--- src/rtl/ksa_burst_accumulator_pkg.sv ---
// Shared types and constants for the Kogge-Stone burst accumulator.
// Optional saturation build: KSA_BURST_ACC_SAT_EN.
package ksa_burst_accumulator_pkg;

    typedef enum logic [0:0] {
        ACC  = 1'b0,
        HOLD = 1'b1
    } state_e;

    localparam int KSA_W = 11;
    localparam int DEF_CNT_W = 4;

    localparam logic [KSA_W-1:0] ACC_MAX = '1;
    localparam logic [DEF_CNT_W-1:0] CNT_MAX = '1;

endpackage

--- src/rtl/ksa_burst_accumulator_if.sv ---
// Operand and result valid/ready streams of the burst accumulator.
interface ksa_burst_accumulator_if #(
    parameter int WIDTH = 11,
    parameter int CNT_W = 4
);
    logic             in_valid;
    logic             in_ready;
    logic [WIDTH-1:0] in_data;
    logic             in_last;
    logic             in_clear;
    logic             out_valid;
    logic             out_ready;
    logic [WIDTH-1:0] out_sum;
    logic             out_ovf;
    logic [CNT_W-1:0] out_count;

    modport master (
        output in_valid, in_data, in_last, in_clear, out_ready,
        input  in_ready, out_valid, out_sum, out_ovf, out_count
    );

    modport slave (
        input  in_valid, in_data, in_last, in_clear, out_ready,
        output in_ready, out_valid, out_sum, out_ovf, out_count
    );
endinterface

--- src/rtl/ksa_burst_accumulator_adder.sv ---
// 11-bit Kogge-Stone parallel-prefix adder with carry-in and carry-out.
module PPA_Kogge_Stone_11bit (
    input  logic [10:0] A,
    input  logic [10:0] B,
    input  logic        cin,
    output logic [10:0] S,
    output logic        cout
);
    logic [4:0][10:0] gk;
    logic [4:0][10:0] pk;
    logic [11:0]      c;

    // Prefix levels span 1, 2, 4 and 8 bits; level 4 holds G/P of [i:0].
    always_comb begin
        gk = '0;
        pk = '0;
        gk[0] = A & B;
        pk[0] = A ^ B;
        for (int k = 1; k < 5; k++) begin
            for (int i = 0; i < 11; i++) begin
                if (i >= (1 << (k - 1))) begin
                    gk[k][i] = gk[k-1][i]
                             | (pk[k-1][i] & gk[k-1][i-(1<<(k-1))]);
                    pk[k][i] = pk[k-1][i] & pk[k-1][i-(1<<(k-1))];
                end else begin
                    gk[k][i] = gk[k-1][i];
                    pk[k][i] = pk[k-1][i];
                end
            end
        end
    end

    always_comb begin
        c = '0;
        c[0] = cin;
        for (int i = 0; i < 11; i++) begin
            c[i+1] = gk[4][i] | (pk[4][i] & cin);
        end
    end

    assign S    = pk[0] ^ c[10:0];
    assign cout = c[11];
endmodule

--- src/rtl/ksa_burst_accumulator.sv ---
// Burst accumulator over a valid/ready stream using the 11-bit KS adder.
// Define KSA_BURST_ACC_SAT_EN to clamp stored sums at the all-ones value.
module ksa_burst_accumulator
    import ksa_burst_accumulator_pkg::*;
#(
    parameter int WIDTH = 11,
    parameter int CNT_W = 4
) (
    input logic clk,
    input logic rst_n,
    ksa_burst_accumulator_if.slave bus
);
    generate
        if (WIDTH != KSA_W) begin : g_bad_width
            $error("ksa_burst_accumulator: WIDTH must be 11");
        end
    endgenerate

    localparam logic [CNT_W-1:0] CNT_TOP = '1;

    state_e           state_q, state_d;
    logic [WIDTH-1:0] acc_q, acc_d;
    logic             ovf_q, ovf_d;
    logic [CNT_W-1:0] cnt_q, cnt_d;
    logic [WIDTH-1:0] sum_q, sum_d;
    logic             oovf_q, oovf_d;
    logic [CNT_W-1:0] ocnt_q, ocnt_d;

    logic [WIDTH-1:0] sum_n;
    logic             carry;
    logic             ovf_n;
    logic [WIDTH-1:0] upd;
    logic [CNT_W-1:0] cnt_inc;

    PPA_Kogge_Stone_11bit u_adder (
        .A    (acc_q),
        .B    (bus.in_data),
        .cin  (1'b0),
        .S    (sum_n),
        .cout (carry)
    );

    assign ovf_n   = ovf_q | carry;
    assign cnt_inc = (cnt_q == CNT_TOP) ? cnt_q : cnt_q + 1'b1;

`ifdef KSA_BURST_ACC_SAT_EN
    assign upd = ovf_n ? ACC_MAX : sum_n;
`else
    assign upd = sum_n;
`endif

    assign bus.in_ready  = (state_q == ACC);
    assign bus.out_valid = (state_q == HOLD);
    assign bus.out_sum   = sum_q;
    assign bus.out_ovf   = oovf_q;
    assign bus.out_count = ocnt_q;

    always_comb begin
        state_d = state_q;
        acc_d   = acc_q;
        ovf_d   = ovf_q;
        cnt_d   = cnt_q;
        sum_d   = sum_q;
        oovf_d  = oovf_q;
        ocnt_d  = ocnt_q;
        unique case (state_q)
            ACC: begin
                // A clear swallows any same-cycle beat, last included.
                if (bus.in_clear) begin
                    acc_d = '0;
                    ovf_d = 1'b0;
                    cnt_d = '0;
                end else if (bus.in_valid) begin
                    if (bus.in_last) begin
                        sum_d   = upd;
                        oovf_d  = ovf_n;
                        ocnt_d  = cnt_inc;
                        acc_d   = '0;
                        ovf_d   = 1'b0;
                        cnt_d   = '0;
                        state_d = HOLD;
                    end else begin
                        acc_d = upd;
                        ovf_d = ovf_n;
                        cnt_d = cnt_inc;
                    end
                end
            end
            HOLD: begin
                if (bus.out_ready) state_d = ACC;
            end
            default: state_d = ACC;
        endcase
    end

    always_ff @(posedge clk or negedge rst_n) begin
        if (!rst_n) begin
            state_q <= ACC;
            acc_q   <= '0;
            ovf_q   <= 1'b0;
            cnt_q   <= '0;
            sum_q   <= '0;
            oovf_q  <= 1'b0;
            ocnt_q  <= '0;
        end else begin
            state_q <= state_d;
            acc_q   <= acc_d;
            ovf_q   <= ovf_d;
            cnt_q   <= cnt_d;
            sum_q   <= sum_d;
            oovf_q  <= oovf_d;
            ocnt_q  <= ocnt_d;
        end
    end
endmodule
--- src/flat_wrapper.sv ---
// flat-port wrapper written by rule: the top's interface ports become plain ports
module ksa_burst_accumulator_flat import ksa_burst_accumulator_pkg::*;
#(
    parameter int WIDTH = 11,
    parameter int CNT_W = 4
)
  (clk, rst_n, bus_in_valid, bus_in_data, bus_in_last, bus_in_clear, bus_out_ready, bus_in_ready, bus_out_valid, bus_out_sum, bus_out_ovf, bus_out_count);
  ksa_burst_accumulator_if #(.WIDTH(WIDTH), .CNT_W(CNT_W)) bus_i ();
  input logic clk;
  input logic rst_n;
  input wire logic [$bits(bus_i.in_valid)-1:0] bus_in_valid;
  input wire logic [$bits(bus_i.in_data)-1:0] bus_in_data;
  input wire logic [$bits(bus_i.in_last)-1:0] bus_in_last;
  input wire logic [$bits(bus_i.in_clear)-1:0] bus_in_clear;
  input wire logic [$bits(bus_i.out_ready)-1:0] bus_out_ready;
  output wire logic [$bits(bus_i.in_ready)-1:0] bus_in_ready;
  output wire logic [$bits(bus_i.out_valid)-1:0] bus_out_valid;
  output wire logic [$bits(bus_i.out_sum)-1:0] bus_out_sum;
  output wire logic [$bits(bus_i.out_ovf)-1:0] bus_out_ovf;
  output wire logic [$bits(bus_i.out_count)-1:0] bus_out_count;
  assign bus_i.in_valid = bus_in_valid;
  assign bus_i.in_data = bus_in_data;
  assign bus_i.in_last = bus_in_last;
  assign bus_i.in_clear = bus_in_clear;
  assign bus_i.out_ready = bus_out_ready;
  assign bus_in_ready = bus_i.in_ready;
  assign bus_out_valid = bus_i.out_valid;
  assign bus_out_sum = bus_i.out_sum;
  assign bus_out_ovf = bus_i.out_ovf;
  assign bus_out_count = bus_i.out_count;
  ksa_burst_accumulator #(.WIDTH(WIDTH), .CNT_W(CNT_W)) u_core (.clk(clk), .rst_n(rst_n), .bus(bus_i));
endmodule
--- config.mk ---
export PLATFORM = asap7
export DESIGN_NAME = ksa_burst_accumulator_flat
export DESIGN_NICKNAME = d
export VERILOG_FILES = /design/src/rtl/ksa_burst_accumulator_pkg.sv /design/src/rtl/ksa_burst_accumulator_if.sv /design/src/rtl/ksa_burst_accumulator_adder.sv /design/src/rtl/ksa_burst_accumulator.sv /design/src/flat_wrapper.sv
export SDC_FILE = /design/constraint.sdc
export NUM_CORES = 1
export LEC_CHECK = 0
export BUFFER_PORTS_ARGS = -buffer_cell BUFx2_ASAP7_75t_R
export CORE_MARGIN = 1
export CORE_UTILIZATION = 58
export CORNER = TC
export DETAILED_ROUTE_END_ITERATION = 10
export PLACE_DENSITY = 0.82
export SYNTH_ARGS = -nofsm -noshare
export SYNTH_HDL_FRONTEND = slang
export SYNTH_HIERARCHICAL = 1
export SYNTH_MINIMUM_KEEP_SIZE = 0
export SYNTH_SLANG_ARGS = --single-unit
--- constraint.sdc ---
# times in ps, capacitances in fF
create_clock -name clk -period 380 [get_ports clk]
set_clock_uncertainty 15 [all_clocks]
set_input_delay 76 -clock clk [delete_from_list [all_inputs] [get_ports clk]]
set_output_delay 76 -clock clk [all_outputs]
set_load 2 [all_outputs]
--- asap7_excerpts/config.mk ---
# From asap7/config.mk (excerpt)
# The design's config.mk overrides what is set with ?=.
export DONT_USE_CELLS          = *x1p*_ASAP7* *xp*_ASAP7*
export DONT_USE_CELLS          += SDF* ICG*
export PLACE_DENSITY ?= 0.60
export MIN_ROUTING_LAYER       ?= M2
export MIN_CLK_ROUTING_LAYER   ?= M4
export MAX_ROUTING_LAYER       ?= M7
--- asap7_excerpts/tech.lef ---
# From asap7/lef/asap7_tech_1x_201209.lef (excerpt)
LAYER M1
  TYPE ROUTING ;
  DIRECTION VERTICAL ;
  PITCH 0.036 ;
  WIDTH 0.018 ;
END M1
LAYER M2
  TYPE ROUTING ;
  DIRECTION HORIZONTAL ;
  WIDTH 0.018 ;
  PITCH 0.045 0.036 ;
END M2
LAYER M3
  TYPE ROUTING ;
  DIRECTION VERTICAL ;
  PITCH 0.036 ;
  WIDTH 0.018 ;
END M3
LAYER M4
  TYPE ROUTING ;
  DIRECTION HORIZONTAL ;
  PITCH 0.048 ;
  WIDTH 0.024 ;
END M4
LAYER M5
  TYPE ROUTING ;
  DIRECTION VERTICAL ;
  PITCH 0.048 ;
  WIDTH 0.024 ;
END M5
LAYER M6
  TYPE ROUTING ;
  DIRECTION HORIZONTAL ;
  PITCH 0.064 ;
  WIDTH 0.032 ;
END M6
LAYER M7
  TYPE ROUTING ;
  DIRECTION VERTICAL ;
  PITCH 0.064 ;
  WIDTH 0.032 ;
  TYPE ROUTING ;
  DIRECTION VERTICAL ;
END M7
# From asap7/lef/asap7sc7p5t_28_R_1x_220121a.lef (excerpt)
SITE asap7sc7p5t
  CLASS CORE ;
  SIZE 0.054 BY 0.270 ;
END asap7sc7p5t
--- asap7_excerpts/setRC.tcl ---
# From asap7/setRC.tcl (excerpt)
# Resistance in kohm and capacitance in fF, per um of wire. Final timing uses extracted values instead.
set_layer_rc -layer M2 -resistance 4.62311E-02 -capacitance 1.84542E-01
set_layer_rc -layer M3 -resistance 3.63251E-02 -capacitance 1.53955E-01
set_layer_rc -layer M4 -resistance 2.03083E-02 -capacitance 1.89434E-01
set_layer_rc -layer M5 -resistance 1.93005E-02 -capacitance 1.71593E-01
set_layer_rc -layer M6 -resistance 1.18619E-02 -capacitance 1.76146E-01
set_layer_rc -layer M7 -resistance 1.25311E-02 -capacitance 1.47030E-01
set_wire_rc -signal -resistance 3.23151E-02 -capacitance 1.73323E-01
set_wire_rc -clock -resistance 5.13971E-02 -capacitance 1.44549E-01
--- asap7_excerpts/cells.lib ---
/* Parts of the Liberty data used for synthesis and timing (excerpt, values as in the source).
   Cells: for some kinds of gate, the type with the most total area after synthesis of the first
   run. Some cells of the worst setup path after synthesis of the first run are included. Some of
   that path's arcs have their delay table, with only the index points near the path's slews and
   loads. Of an arc's conditions, only those that set its delay on the path are kept. Units and
   nominal conditions, the same in each file, are given once. Other cells, attributes and tables are
   omitted. */
/* asap7/lib/NLDM/asap7sc7p5t_AO_RVT_TT_nldm_211120.lib.gz */
library (asap7sc7p5t_AO_RVT_TT_nldm_211120) {
  delay_model : table_lookup;
  capacitive_load_unit (1,ff);
  leakage_power_unit : "1pW";
  time_unit : "1ps";
  voltage_unit : "1V";
  nom_temperature : 25;
  nom_voltage : 0.7;
  operating_conditions (PVT_0P7V_25C) {
    process : 1;
    temperature : 25;
    voltage : 0.7;
  }
  lu_table_template (delay_template_7x7_x1) {
    variable_1 : input_net_transition;
    variable_2 : total_output_net_capacitance;
  }
  cell (AO21x2_ASAP7_75t_R) {
    area : 0.10206;
    pin (Y) {
      direction : output;
      function : "(A1 * A2) + (B)";
      timing () {
        related_pin : "B";
        timing_sense : positive_unate;
        timing_type : combinational;
        when : "(!A1 * A2)";
        cell_fall (delay_template_7x7_x1) {
          index_1 ("5, 10, 20");
          index_2 ("1.44, 2.88");
          values ( \
            "25.3696, 28.8538", \
            "26.6295, 30.1124", \
            "29.1894, 32.6963" \
          );
        }
      }
    }
    pin (A1) {
      direction : input;
      capacitance : 0.556339;
    }
    pin (A2) {
      direction : input;
      capacitance : 0.5718;
    }
    pin (B) {
      direction : input;
      capacitance : 0.572446;
    }
  }
}
/* asap7/lib/NLDM/asap7sc7p5t_INVBUF_RVT_TT_nldm_220122.lib.gz */
library (asap7sc7p5t_INVBUF_RVT_TT_nldm_211120) {
  lu_table_template (delay_template_7x7_x1) {
    variable_1 : input_net_transition;
    variable_2 : total_output_net_capacitance;
  }
  cell (INVx1_ASAP7_75t_R) {
    area : 0.04374;
    pin (Y) {
      direction : output;
      function : "!A";
      timing () {
        related_pin : "A";
        timing_sense : negative_unate;
        timing_type : combinational;
        cell_fall (delay_template_7x7_x1) {
          index_1 ("40, 80");
          index_2 ("0.72, 1.44");
          values ( \
            "13.269, 17.8226", \
            "17.3575, 23.7179" \
          );
        }
      }
    }
    pin (A) {
      direction : input;
      capacitance : 0.619928;
    }
  }
}
/* asap7/lib/NLDM/asap7sc7p5t_OA_RVT_TT_nldm_211120.lib.gz */
library (asap7sc7p5t_OA_RVT_TT_nldm_211120) {
  lu_table_template (delay_template_7x7_x1) {
    variable_1 : input_net_transition;
    variable_2 : total_output_net_capacitance;
  }
  cell (OA211x2_ASAP7_75t_R) {
    area : 0.11664;
    pin (Y) {
      direction : output;
      function : "(A1 * B * C) + (A2 * B * C)";
      timing () {
        related_pin : "A2";
        timing_sense : positive_unate;
        timing_type : combinational;
        cell_fall (delay_template_7x7_x1) {
          index_1 ("10, 20");
          index_2 ("1.44, 2.88, 5.76");
          values ( \
            "32.887, 36.8456, 43.1907", \
            "35.7935, 39.7477, 46.1009" \
          );
        }
      }
    }
    pin (A1) {
      direction : input;
      capacitance : 0.488092;
    }
    pin (A2) {
      direction : input;
      capacitance : 0.516908;
    }
    pin (B) {
      direction : input;
      capacitance : 0.393812;
    }
    pin (C) {
      direction : input;
      capacitance : 0.404454;
    }
  }
}
/* asap7/lib/NLDM/asap7sc7p5t_SEQ_RVT_TT_nldm_220123.lib */
library (asap7sc7p5t_SEQ_RVT_TT_nldm_220123) {
  cell (DFFASRHQNx1_ASAP7_75t_R) {
    area : 0.37908;
    leakage_power () {
      value : 288.555;
    }
    pin (QN) {
      direction : output;
      function : "IQN";
    }
    pin (CLK) {
      direction : input;
      capacitance : 0.462899;
    }
    pin (D) {
      direction : input;
      capacitance : 0.561679;
    }
    pin (RESETN) {
      direction : input;
      capacitance : 0.73979;
    }
    pin (SETN) {
      direction : input;
      capacitance : 1.07945;
    }
    ff (IQN,IQNN) {
      clear : "!SETN";
      clocked_on : "CLK";
      next_state : "!D";
      preset : "!RESETN";
    }
  }
}
/* asap7/lib/NLDM/asap7sc7p5t_SIMPLE_RVT_TT_nldm_211120.lib.gz */
library (asap7sc7p5t_SIMPLE_RVT_TT_nldm_211120) {
  lu_table_template (delay_template_7x7_x1) {
    variable_1 : input_net_transition;
    variable_2 : total_output_net_capacitance;
  }
  cell (AND2x2_ASAP7_75t_R) {
    area : 0.08748;
    leakage_power () {
      value : 149.786;
    }
    pin (Y) {
      direction : output;
      function : "(A * B)";
      timing () {
        related_pin : "A";
        timing_sense : positive_unate;
        timing_type : combinational;
        cell_fall (delay_template_7x7_x1) {
          index_1 ("10, 20, 40");
          index_2 ("1.44, 2.88, 5.76");
          values ( \
            "21.725, 24.9537, 30.1952", \
            "25.4196, 28.5315, 33.8085", \
            "32.0602, 35.2617, 40.5906" \
          );
        }
      }
    }
    pin (A) {
      direction : input;
      capacitance : 0.483326;
    }
    pin (B) {
      direction : input;
      capacitance : 0.526322;
    }
  }
  cell (FAx1_ASAP7_75t_R) {
    area : 0.20412;
    pin (CON) {
      direction : output;
      function : "(!A * !B) + (!A * !CI) + (!B * !CI)";
      timing () {
        related_pin : "B";
        timing_sense : negative_unate;
        timing_type : combinational;
        when : "(!A * CI)";
        cell_rise (delay_template_7x7_x1) {
          index_1 ("5, 10");
          index_2 ("1.44, 2.88, 5.76");
          values ( \
            "26.5292, 37.8687, 60.2859", \
            "27.8644, 39.2851, 61.7625" \
          );
        }
      }
    }
    pin (SN) {
      direction : output;
      function : "(A * B * !CI) + (A * !B * CI) + (!A * B * CI) + (!A * !B * !CI)";
    }
    pin (A) {
      direction : input;
      capacitance : 1.82696;
    }
    pin (B) {
      direction : input;
      capacitance : 1.99671;
    }
    pin (CI) {
      direction : input;
      capacitance : 1.49446;
    }
  }
  cell (OR3x1_ASAP7_75t_R) {
    area : 0.08748;
    pin (Y) {
      direction : output;
      function : "(A) + (B) + (C)";
      timing () {
        related_pin : "A";
        timing_sense : positive_unate;
        timing_type : combinational;
        cell_fall (delay_template_7x7_x1) {
          index_1 ("5, 10, 20, 40");
          index_2 ("0.72, 1.44");
          values ( \
            "25.7458, 29.3404", \
            "26.7856, 30.3813", \
            "29.6559, 33.2429", \
            "35.1281, 38.7962" \
          );
        }
      }
    }
    pin (A) {
      direction : input;
      capacitance : 0.591509;
    }
    pin (B) {
      direction : input;
      capacitance : 0.553062;
    }
    pin (C) {
      direction : input;
      capacitance : 0.553348;
    }
  }
  cell (XOR2x2_ASAP7_75t_R) {
    area : 0.16038;
    leakage_power () {
      value : 239.295;
    }
    pin (Y) {
      direction : output;
      function : "(A * !B) + (!A * B)";
    }
    pin (A) {
      direction : input;
      capacitance : 0.920837;
    }
    pin (B) {
      direction : input;
      capacitance : 0.972031;
    }
  }
}
Word-level counts from Yosys, hierarchy flattened. Index checks and enable logic that the tools add are counted.

$add $sub $neg: 1. Multiplexer cells: 15. Eq/ne operators: 1. Bitwise gates (word level): 83. Reductions and logical operators: 3.

Operator list (number): $and A1 B1 Y1 (48); $mux W11 (3); $or A1 B1 Y1 (30); $xor A11 B11 Y11 (2); $mux W4 (4); $and A11 B11 Y11 (1); $mux W1 (7); $add A4 B1 Y4 const B (1); $eq A4 B4 Y1 const B (1); $reduce_and A4 Y1 (1); $not A1 Y1 (2); $pmux W1 S2 (1); $reduce_and A2 Y1 (1); $reduce_bool A2 Y1 (1).

Bits in registers: 33. Bits of input ports: 17.

Logic depth before layout (Yosys ltp). Gate-level depths: netlist of the first run.

Depth in word-level cells: 12. Mapped depth: 9. Mapped depth without buffers: 9.

By module. The synthesis of the first run kept the hierarchy.

By module, submodules not included: ksa_burst_accumulator (seq. area each 12.510 um^2, cells each 140, area each 21.564 um^2, instances 1); PPA_Kogge_Stone_11bit (seq. area each 0.000 um^2, cells each 93, area each 10.848 um^2, instances 1).

Worst setup path after synthesis of the first run. Ideal clock, no wire load.

Kind: input-to-reg. From: in bus_in_data[0]. To: reg u_core.sum_q[9], in the netlist u_core/bus.out_sum[9]. Buffers on the path: 0. Required time: 356.6 ps. Library setup time: 8.4 ps. Stages on the path: 8. Arrival: 287.1 ps. Setup slack: 69.5 ps. Cells stage by stage: FAx1 > INVx1 > MAJx2 > OA211x2 > OA211x2 > OR3x1 > AND2x2 > AO21x2.

Word-level cells in the longest chain between the ends: 4.

Ends and longest elaborated chain: start, declared (line flat_wrapper.sv:12) `input wire logic [$bits(bus_i.in_data)-1:0] bus_in_data;`; $and A11 B11 Y11 (line ksa_burst_accumulator_adder.sv:17) `gk[0] = A & B;`; $and A1 B1 Y1 (line ksa_burst_accumulator_adder.sv:23) `| (pk[k-1][i] & gk[k-1][i-(1<<(k-1))]);`; $or A1 B1 Y1 (line ksa_burst_accumulator_adder.sv:23); $xor A11 B11 Y11 (line ksa_burst_accumulator_adder.sv:41) `assign S = pk[0] ^ c[10:0];`; named net u_core.sum_n[9] (line ksa_burst_accumulator.sv:29) `logic [WIDTH-1:0] sum_n;`; end signal, assigned (line ksa_burst_accumulator.sv:110) `sum_q <= sum_d;`; end, declared (line ksa_burst_accumulator.sv:25) `logic [WIDTH-1:0] sum_q, sum_d;`.

The timed path passes the listed nets, and every way through them passes these cells. A chain may end at the register's enable or synchronous reset.

Worst setup path after layout of the first run.
From: reg u_core.acc_q[0]. To: reg u_core.sum_q[9], in the netlist u_core/bus.out_sum[9].

Word-level cells in the longest chain between the ends: 4.

Ends and longest elaborated chain: start, declared (line ksa_burst_accumulator.sv:22) `logic [WIDTH-1:0] acc_q, acc_d;`; start signal, assigned (line ksa_burst_accumulator.sv:99) `acc_q <= '0;`; start signal, assigned (line ksa_burst_accumulator.sv:107) `acc_q <= acc_d;`; $and A11 B11 Y11 (line ksa_burst_accumulator_adder.sv:17); $and A1 B1 Y1 (line ksa_burst_accumulator_adder.sv:23); $or A1 B1 Y1 (line ksa_burst_accumulator_adder.sv:23); $xor A11 B11 Y11 (line ksa_burst_accumulator_adder.sv:41); named net u_core.sum_n[9] (line ksa_burst_accumulator.sv:29).

The timed path passes the listed nets, and every way through them passes these cells.

Cells and area after synthesis of the first run, for the excerpt's cell types.
Cells by type: DFFASRHQNx1 (number 33, area of all instances 12.510 um^2); XOR2x2 (number 12, area of all instances 1.925 um^2); AND2x2 (number 21, area of all instances 1.837 um^2); INVx1 (number 42, area of all instances 1.837 um^2); OA211x2 (number 7, area of all instances 0.816 um^2); AO21x2 (number 7, area of all instances 0.714 um^2); OR3x1 (number 3, area of all instances 0.262 um^2); FAx1 (number 1, area of all instances 0.204 um^2); types not in the excerpt (31) (number 107, area of all instances 12.306 um^2); total (number 233, area of all instances 32.411 um^2).

Cell delays on the worst setup path before layout of the first run. Ideal clock, no wire load.

Kind: input-to-reg. Arrival at the input port: 76.0 ps.

Arc by arc: FAx1 (arc B -> CON, edge in and out fall -> rise, slew at the input 0.0 ps, fanout 2, output load 1.59 fF, cell delay 26.4 ps); INVx1 (arc A -> Y, edge in and out rise -> fall, slew at the input 48.6 ps, fanout 1, output load 0.96 fF, cell delay 15.8 ps); MAJx2 (arc C -> Y, edge in and out fall -> fall, slew at the input 17.5 ps, fanout 2, output load 1.63 fF, cell delay 31.3 ps); OA211x2 (arc A2 -> Y, edge in and out fall -> fall, slew at the input 13.1 ps, fanout 2, output load 1.04 fF, cell delay 32.7 ps); OA211x2 (arc A2 -> Y, edge in and out fall -> fall, slew at the input 14.2 ps, fanout 1, output load 0.59 fF, cell delay 31.8 ps); OR3x1 (arc A -> Y, edge in and out fall -> fall, slew at the input 12.7 ps, fanout 2, output load 0.89 fF, cell delay 28.4 ps); AND2x2 (arc A -> Y, edge in and out fall -> fall, slew at the input 13.1 ps, fanout 1, output load 0.57 fF, cell delay 21.0 ps); AO21x2 (arc B -> Y, edge in and out fall -> fall, slew at the input 7.2 ps, fanout 1, output load 0.56 fF, cell delay 23.8 ps).

Arrival: 287.1 ps. Required time: 356.6 ps. Setup slack: 69.5 ps.

==> run metrics, run 1 <==
Pwr Total 0.000291 W; crit share post-route 0.850; dominant synthesized flop cell DFFASRHQNx1_ASAP7_75t_R; biggest cell delay along the critical path 61 ps; Final Instance Count excl. Fillers 357; post-cts repair resize count 0; deepest level of the CTS H-tree 2; horizontal die dimension 9.48 um; number of buffers added to fix hold violations after cts 0; Die Footprint 89.8 um2; commonest cells after routing, fill and taps aside INVx1_ASAP7_75t_R (42), BUFx2_ASAP7_75t_R (40), DFFASRHQNx1_ASAP7_75t_R (33), TIEHIx1_ASAP7_75t_R (33), AND2x2_ASAP7_75t_R (21); cells along the critical path INVx1 -> FAx1 -> INVx1 -> MAJx2 -> OA211x2 -> OA211x2 -> OR3x1 -> AND2x2 -> AO21x2; mean number of vias per cell 6.43; critical path's slowest cell DFFASRHQNx1_ASAP7_75t_R; Min Hold Slack 14.4 ps; startpoint type of the worst setup path flop; CTS tree built; relative slew slack 0.534; total of warnings raised by yosys 34; global-route congestion overflow total 0; Tightest Pin Transition 149 ps; flop and latch count out of synthesis 33; number of unique standard cell types used by synthesis 39; min Tclk post-route 323 ps; vias in the first global route 2,210; type of the worst setup path reg2reg; detailed placement HPWL 437 um; number of failing hold endpoints at the final stage 0; Initial Utilization 0.601; most frequent standard cell in the layout excluding fill and tap cells INVx1_ASAP7_75t_R; total non-filler cell area in the finished layout 38.2 um2; result of the run finished clean; Critical Path Fanout Max 3; sequential element share of the synthesized area 0.386; maximum capacitance violations 0; Clock Pin Slew Worst Setup and Hold Paths 31 ps; insertion delay of the later-clocked pin in the worst-skew pair 51 ps; DRC viols 0; clock buffer count from CTS 5; share of flip-flops with an asynchronous set or reset 1.00; diodes inserted 0; unrepaired setup endpoints after global routing no; share of layout cells above drive strength 1 0.436; crit path capture type flop; average instance area after synthesis 0.139 um2; # setup viols final 0; master cell of the clock root buffer BUFx2_ASAP7_75t_R; post-CTS setup repair buffer count 0; buffer depth of the longest clock path 2; ANT nets after route 0; via count 2,296; row cnt 27; input/output buffers 34; DRC marker count from the first detailed-route iteration 66; overall routed net length 571 um; areal power density over the cells 7610 mW/mm2; dpl cells 349; signal arrival time at the worst endpoint 356 ps; number of top-level pins 35; Buffers & Inverters on Critical Path 2; maximum resistive drop on vdd 0.00225 V; Chip Height 9.48 um; CORE AREA 53.9 um2; total negative slack 0 ps; TritonCTS Sinks 33; number of nets in the layout 320; leakage power of the design 26.9 nW; Cell Area, Synth 32.4 um2; worst endpoint required time 413 ps; final estimated routing congestion in global placement 0.513; worst min-delay path class in2reg; FMAX 3100 MHz; All-Layer GR Usage 0.0849; TritonRoute pass-1 iters 4; pin count of the biggest net entering global routing 34; Placed Instance Area 37.4 um2; synthesized instance count 233; wire length of the first global-routing pass 961 um; Top Family by Delay on Critical Path compound AO/OA/AOI/OAI gates; final number of max-transition violations 0; post-DR wirelength/cell 1.60 um; Syn-to-layout area delta 17.9%
==> logic make-up after synthesis <==
family	count (synthesis)	share of synthesized area
compound gates	63	0.234
xor+xnor	19	0.0949
fa+ha+maj	11	0.0468
buf+inv	49	0.0787
flops	33	0.386
other cells	2	0.00270
simple gates	56	0.157
==> worst reg2reg max path: cells and delay by family, from the launching register on <==
family                   cells  stage delay, ps
adder cells (fa/ha/maj)      2              66
buffers and inverters        2              36
AO/OA/AOI/OAI                3              90
AND/OR/NAND/NOR              2              51
flip-flops                   1              61
==> final timing paths <==
| check | from | to | slack, ps | cells after the start |
|---|---|---|---|---|
| hold / removal | bus_out_ready | u_core/bus.out_valid | 14 | 2 |
| hold reg to reg | u_core/bus.out_count[3] | u_core/bus.out_count[3] | 42 | 1 |
| setup / recovery | u_core/acc_q[0] | u_core/bus.out_sum[9] | 57 | 9 |
| setup reg to reg | u_core/acc_q[0] | u_core/bus.out_sum[9] | 57 | 9 |
| max in group asynchronous | rst_n | u_core/bus.out_sum[3] | 285 | 1 |
| min in group asynchronous | rst_n | u_core/cnt_q[2] | 29 | 1 |
==> state kept, by name, indices dropped and copies added, names as in the netlist <==
register / flops
u_core/acc_q: 11
u_core/bus.out_count: 4
u_core/bus.out_ovf: 1
u_core/bus.out_sum: 11
u_core/bus.out_valid: 1
u_core/cnt_q: 4
u_core/ovf_q: 1
==> power breakdown <==
part           internal, W  switching, W  total (W)
sequential       0.0000947    0.00000582   0.000101
combinational    0.0000577     0.0000600   0.000118
clock            0.0000379     0.0000348  0.0000727
==> synth_stat cells (3+ instances only) <==
cell type | count | area share
AND2x2_ASAP7_75t_R | 21 | 0.057
XOR2x2_ASAP7_75t_R | 12 | 0.059
AO22x2_ASAP7_75t_R | 11 | 0.049
BUFx3_ASAP7_75t_R | 3 | 0.0081
OAI21x1_ASAP7_75t_R | 5 | 0.018
MAJx2_ASAP7_75t_R | 10 | 0.040
XNOR2x2_ASAP7_75t_R | 5 | 0.025
DFFASRHQNx1_ASAP7_75t_R | 33 | 0.39
AO21x1_ASAP7_75t_R | 15 | 0.040
AO21x2_ASAP7_75t_R | 7 | 0.022
INVx1_ASAP7_75t_R | 42 | 0.057
OA21x2_ASAP7_75t_R | 3 | 0.0094
OA211x2_ASAP7_75t_R | 7 | 0.025
AND3x1_ASAP7_75t_R | 6 | 0.016
NAND2x1_ASAP7_75t_R | 8 | 0.022
AO22x1_ASAP7_75t_R | 4 | 0.016
NOR2x1_ASAP7_75t_R | 4 | 0.011
OR2x2_ASAP7_75t_R | 6 | 0.016
OR3x1_ASAP7_75t_R | 3 | 0.0081
AOI21x1_ASAP7_75t_R | 3 | 0.011
==> area by class of cell <==
cell class / instances / area (um2)
repair buffers: 35 / 2.57
tie cells: 35 / 1.53
inverters: 43 / 1.92
clock buffers: 8 / 0.846
flip-flops and latches: 33 / 12.5
multi-input cells: 149 / 17.3
fillers: 321 / 15.7
well taps: 54 / 1.57
==> per-stage QoR <==
stage / util / setup slack, ps
after floorplan: - / 69.5
after global placement: 0.693 / 40.4
after detailed placement: 0.693 / 36.7
after CTS: 0.709 / 56.4
after global routing: 0.709 / 45.6
final: 0.709 / 57.1
==> routing by layer <==
layer / routed length (um) / share of wire / global-route usage
M7: 0 / 0 / 0
M6: 0 / 0 / 0
M5: 22 / 0.039 / 0.0290
M4: 42 / 0.074 / 0.0250
M3: 305 / 0.53 / 0.197
M2: 201 / 0.35 / 0.159
No activity file was read; power rests on OpenSTA's default activity.
==> run 2, diff against run 1 <==
clock period = 335 ps   (was 380 ps; I/O delays follow)
==> run 2 against run 1 <==
Final cell count rose by 0.84%. Count of clock-buffer cells in the layout is 1 lower. Final area is 0.27% higher. First-iteration DRC count fell by 38%. Maximum frequency grew 1.6%. Global-route usage is 0.34 points lower. Setup slack lost 40 ps. Via count down 1.2%.
==> run metrics, run 2 (synthesized netlist as in run 1, its figures left out) <==
Final Instance Count excl. Fillers 360 (+0.84%); clock buffer count from CTS 5 (unchanged); relative slew slack 0.544 (+0.00929); final number of max-transition violations 0 (unchanged); diodes inserted 0 (unchanged); most frequent standard cell in the layout excluding fill and tap cells INVx1_ASAP7_75t_R; input/output buffers 34 (unchanged); post-cts repair resize count 0 (unchanged); Chip Height 9.48 um (unchanged); pin count of the biggest net entering global routing 34 (unchanged); FMAX 3150 MHz (+1.6%); M3 layer usage reported by global route 0.178 (-0.0189); startpoint type of the worst setup path flop; maximum resistive drop on vdd 0.00181 V (-19%); busiest metal layer after global routing M3; master cell of the clock root buffer BUFx2_ASAP7_75t_R; Clock Pin Slew Worst Setup and Hold Paths 31 ps (about the same); M4 routed WL 43 um (+2.4%); Tightest Pin Transition 146 ps (-2.97 ps); number of top-level pins 35 (unchanged); mean number of vias per cell 6.30 (-2.0%); min Tclk post-route 318 ps (-5.09 ps); DRC viols 0 (unchanged); All-Layer GR Usage 0.0815 (-0.00341); worst endpoint required time 367 ps (-46 ps); overall routed net length 553 um (-3.2%); TritonCTS Sinks 33 (unchanged); crit share post-route 0.949 (+0.0990); Top Family by Delay on Critical Path compound AO/OA/AOI/OAI gates; buffer depth of the longest clock path 2 (unchanged); areal power density over the cells 8270 mW/mm2 (+8.6%); Critical Path Fanout Max 3 (unchanged); wire length of the first global-routing pass 932 um (-3.0%); Clk pwr share 0.214 (-0.036); insertion delay of the later-clocked pin in the worst-skew pair 51 ps (about the same); sum of routed wire segments on M2 195 um (-3.0%); biggest cell delay along the critical path 59 ps (about the same); critical path's slowest cell DFFASRHQNx1_ASAP7_75t_R; TritonRoute pass-1 iters 4 (unchanged); number of failing hold endpoints at the final stage 0 (unchanged); horizontal die dimension 9.48 um (unchanged); type of the worst setup path reg2reg; total negative slack 0 ps (unchanged); Pwr Total 0.000317 W (+8.9%); result of the run finished clean; worst min-delay path class in2reg; grt M2 use 0.164 (+0.00489); detailed placement HPWL 424 um (-2.9%); cells along the critical path INVx1 -> FAx1 -> INVx1 -> MAJx2 -> OA211x2 -> OA211x2 -> OR3x1 -> AND2x2 -> AO21x2; number of buffers added to fix hold violations after cts 0 (unchanged); signal arrival time at the worst endpoint 350 ps (-6 ps); row cnt 27 (unchanged); Initial Utilization 0.601 (unchanged); dpl cells 352 (+0.86%); post-DR wirelength/cell 1.54 um (-4.0%); Internal Power 0.000203 W (+6.8%); DRC marker count from the first detailed-route iteration 41 (-38%); fraction of M4 tracks used by global routing 0.0296 (+0.00463); global-route congestion overflow total 0 (unchanged); proportion of total power due to net switching 0.358 (+0.0125); vias in the first global route 2,157 (-2.4%); commonest cells after routing, fill and taps aside INVx1_ASAP7_75t_R (42), BUFx2_ASAP7_75t_R (40), DFFASRHQNx1_ASAP7_75t_R (33), TIEHIx1_ASAP7_75t_R (33), AND2x2_ASAP7_75t_R (21); ANT nets after route 0 (unchanged); share of layout cells above drive strength 1 0.441 (+0.00553); P_sw 0.000113 W (+13%); proportion of power drawn by flip-flops and latches 0.361 (+0.015); crit path capture type flop; number of nets in the layout 323 (+0.94%); # setup viols final 0 (unchanged); post-CTS setup repair buffer count 0 (unchanged); via count 2,268 (-1.2%); final estimated routing congestion in global placement 0.526 (+2.5%); unrepaired setup endpoints after global routing no; deepest level of the CTS H-tree 2 (unchanged); CORE AREA 53.9 um2 (unchanged); CTS tree built; Buffers & Inverters on Critical Path 2 (unchanged); Die Footprint 89.8 um2 (unchanged); Comb power frac 0.425 (+0.021); leakage power of the design 27.0 nW (+0.37%); Syn-to-layout area delta 18.2%; maximum capacitance violations 0 (unchanged); Detail Route M3 WL 293 um (-3.9%)
==> run 2: changes by cell type in the layout (fill, tap and decap cells not counted), sizes merged <==
cell and delta:
BUF +2, INV +1
==> run 2: routing by layer <==
layer  up-vias  share of wire
M5           0          0.036
M3          95           0.53
M1         879              -
M2        1268           0.35
M6           0              0
M4          26          0.078
M7           -              0
==> run 2: worst paths after layout <==
check,startpoint,end,slack [ps],depth (start not counted)
setup reg to reg,u_core/acc_q[0],u_core/bus.out_sum[9],17,9
min in group asynchronous,rst_n,u_core/bus.out_count[2],20,1
setup / recovery,u_core/acc_q[0],u_core/bus.out_sum[9],17,9
max in group asynchronous,rst_n,u_core/acc_q[4],251,1
hold reg to reg,u_core/bus.out_count[3],u_core/bus.out_count[3],42,1
hold / removal,bus_out_ready,u_core/bus.out_valid,5,2
==> run 2: layout make-up <==
class | count | area, um2
Clock inverter | 1 | 0.0729
Sequential cell | 33 | 12.5
Inverter | 43 | 1.92
Tap cell | 54 | 1.57
Timing Repair Buffer | 38 | 2.83
Tie cell | 35 | 1.53
Multi-Input combinational cell | 149 | 17.3
Clock buffer | 7 | 0.612
Fill cell | 291 | 15.6
==> run 2: per-stage QoR <==
stage | setup slack [ps] | instance area (um2) | hold slack [ps] | util
after floorplan | 28.5 | 33.9 | 30.8 | -
after global placement | 8.10 | 37.6 | 43.2 | 0.698
after detailed placement | 4.83 | 37.6 | 43.8 | 0.698
after CTS | 17.6 | 38.3 | 4.29 | 0.710
after global routing | 7.93 | 38.3 | 0.896 | 0.710
final | 17.2 | 38.3 | 4.79 | 0.710
==> run 2: power groups by stage <==
stage | Clock [W] | Sequential [W] | Combinational, W
global route | 0.0000721 | 0.000115 | 0.000141
detailed placement | 0 | 0.000117 | 0.000135
finish | 0.0000678 | 0.000114 | 0.000135
CTS | 0.0000684 | 0.000114 | 0.000135
global placement | 0 | 0.000117 | 0.000134
floorplan | 0 | 0.000116 | 0.000102
==> run 3, diff against run 2 <==
BUFFER_PORTS_ARGS = -buffer_cell BUFx4_ASAP7_75t_R   (was -buffer_cell BUFx2_ASAP7_75t_R)
CTS_BUF_LIST = BUFx16f_ASAP7_75t_R   (was default)
==> run 3 against run 2 <==
Utilization increased by 3.7 points. Non-clock buffer count decreased by 1. Sequential share of layout area decreased by 1.6 points. Final cell count decreased by 0.28%. Final area increased by 5.2%. First-iteration DRC count increased by 9.8%. Critical path type unchanged.
==> run metrics, run 3 (synthesized netlist as in run 1, its figures left out) <==
Crit path depth 9 (unchanged); total negative slack 0 ps (unchanged); Initial Utilization 0.601 (unchanged); biggest cell delay along the critical path 54 ps (-6 ps); leakage power of the design 30.8 nW (+14%); crit share post-route 0.954 (+0.00476); wire length of the first global-routing pass 972 um (+4.3%); unrepaired setup endpoints after global routing no; diodes inserted 0 (unchanged); worst endpoint required time 352 ps (-15 ps); setup slack at placement 1.66 ps (-3.17 ps); relative slew slack 0.635 (+0.0909); area occupied by multi-input gates 17.3 um2 (unchanged); clock buffer count from CTS 5 (unchanged); Register-to-Register Path Depth 9 (unchanged); post-cts repair resize count 0 (unchanged); final estimated routing congestion in global placement 0.532 (+1.0%); M4 routed WL 52 um (+21%); DRC marker count from the first detailed-route iteration 45 (+9.8%); critical path's slowest cell DFFASRHQNx1_ASAP7_75t_R; input/output buffers 34 (unchanged); crit path capture type flop; deepest level of the CTS H-tree 2 (unchanged); Final Instance Count excl. Fillers 359 (-0.28%); number of fill cells 287 (-1.4%); row cnt 27 (unchanged); total non-filler cell area in the finished layout 40.3 um2 (+5.2%); Critical Path Fanout Max 3 (unchanged); P_sw 0.000125 W (+11%); post-DR wirelength/cell 1.58 um (+3.2%); Setup WS post-layout 15.6 ps (-1.59 ps); cells along the critical path INVx1 -> FAx1 -> INVx1 -> MAJx2 -> OA211x2 -> OA211x2 -> OR3x1 -> AND2x2 -> AO21x2; most frequent standard cell in the layout excluding fill and tap cells INVx1_ASAP7_75t_R; Die Footprint 89.8 um2 (unchanged); All-Layer GR Usage 0.0866 (+0.00518); TritonCTS Sinks 33 (unchanged); Pwr Total 0.000416 W (+31%); number of failing hold endpoints at the final stage 0 (unchanged); vias in the first global route 2,239 (+3.8%); mean number of vias per cell 6.33 (+0.41%); detailed placement HPWL 420 um (-0.78%); via count 2,271 (+0.13%); min Tclk post-route 319 ps (+1.59 ps); master cell of the clock root buffer BUFx16f_ASAP7_75t_R; proportion of total power due to net switching 0.301 (-0.0568); overall routed net length 569 um (+2.9%); CTS tree built; TritonRoute pass-1 iters 4 (unchanged); share of layout cells above drive strength 1 0.436 (-0.00511); Placed Instance Area 38.5 um2 (+2.4%); areal power density over the cells 10,300 mW/mm2 (+25%); final number of max-transition violations 0 (unchanged); pin count of the biggest net entering global routing 34 (unchanged); Buffers & Inverters on Critical Path 2 (unchanged); Clock Pin Slew Worst Setup and Hold Paths 10 ps (-21 ps); DRC viols 0 (unchanged); buffer depth of the longest clock path 2 (unchanged); post-CTS setup repair buffer count 0 (unchanged); commonest cells after routing, fill and taps aside INVx1_ASAP7_75t_R (43), BUFx4_ASAP7_75t_R (34), DFFASRHQNx1_ASAP7_75t_R (33), TIEHIx1_ASAP7_75t_R (33), AND2x2_ASAP7_75t_R (21); Internal Power 0.000291 W (+43%); sum of routed wire segments on M2 193 um (-1.0%); Clk pwr share 0.374 (+0.160); result of the run finished clean; Detail Route M3 WL 295 um (+0.68%); worst min-delay path class in2async; dpl cells 351 (-0.28%); CORE AREA 53.9 um2 (unchanged); type of the worst setup path reg2reg; Tightest Pin Transition 117 ps (-29.1 ps); signal arrival time at the worst endpoint 337 ps (-13 ps); Syn-to-layout area delta 24.3%; global-route congestion overflow total 0 (unchanged); Comb power frac 0.349 (-0.076); proportion of power drawn by flip-flops and latches 0.278 (-0.083); horizontal die dimension 9.48 um (unchanged); Top Family by Delay on Critical Path compound AO/OA/AOI/OAI gates; number of nets in the layout 322 (-0.31%); maximum resistive drop on vdd 0.00342 V (+89%); number of buffers added to fix hold violations after cts 0 (unchanged); FMAX 3130 MHz (-0.50%); insertion delay of the later-clocked pin in the worst-skew pair 40 ps (-11 ps); Reg area 12.5 um2 (unchanged); # setup viols final 0 (unchanged); ANT nets after route 0 (unchanged); Chip Height 9.48 um (unchanged); maximum capacitance violations 0 (unchanged); startpoint type of the worst setup path flop; number of top-level pins 35 (unchanged)
[run 3: worst paths after layout]
check	slack [ps]	end	startpoint
setup reg to reg	16	u_core/bus.out_sum[9]	u_core/acc_q[0]
min in group clk	28	u_core/bus.out_valid	bus_out_ready
hold reg to reg	43	u_core/bus.out_count[3]	u_core/bus.out_count[3]
hold / removal	24	u_core/bus.out_count[1]	rst_n
max in group asynchronous	251	u_core/bus.out_sum[6]	rst_n
setup / recovery	16	u_core/bus.out_sum[9]	u_core/acc_q[0]
[run 3: metal layers]
layer  global-route usage  up-vias  part of all wire
M7                      0        -                 0
M3                  0.189      115              0.52
M4                 0.0315       25             0.091
M1                      -      877                 -
M5                 0.0329        0             0.046
M2                  0.167     1254              0.34
M6                      0        0                 0
[run 3: stage by stage]
step                 util  hold WS (ps)
floorplan               -          30.8
global placement    0.715          43.1
detailed placement  0.715          43.9
CTS                 0.747          27.9
global route        0.747          27.1
finish              0.747          24.1
[run 3: final cells by class]
class,count,area share
well taps,54,0.0391
flip-flops and latches,33,0.310
inverters,43,0.0478
clock buffers,5,0.0398
repair buffers,37,0.0926
tie cells,35,0.0380
clock inverters,3,0.00398
multi-input cells,149,0.428
[run 3: power by group through the flow]
| stage | Sequential, W | Clock [W] | Combinational, W |
|---|---|---|---|
| floorplan | 0.000116 | 0 | 0.000102 |
| global placement | 0.000117 | 0 | 0.000144 |
| detailed placement | 0.000117 | 0 | 0.000145 |
| CTS | 0.000116 | 0.000156 | 0.000146 |
| global route | 0.000116 | 0.000161 | 0.000152 |
| finish | 0.000116 | 0.000156 | 0.000145 |
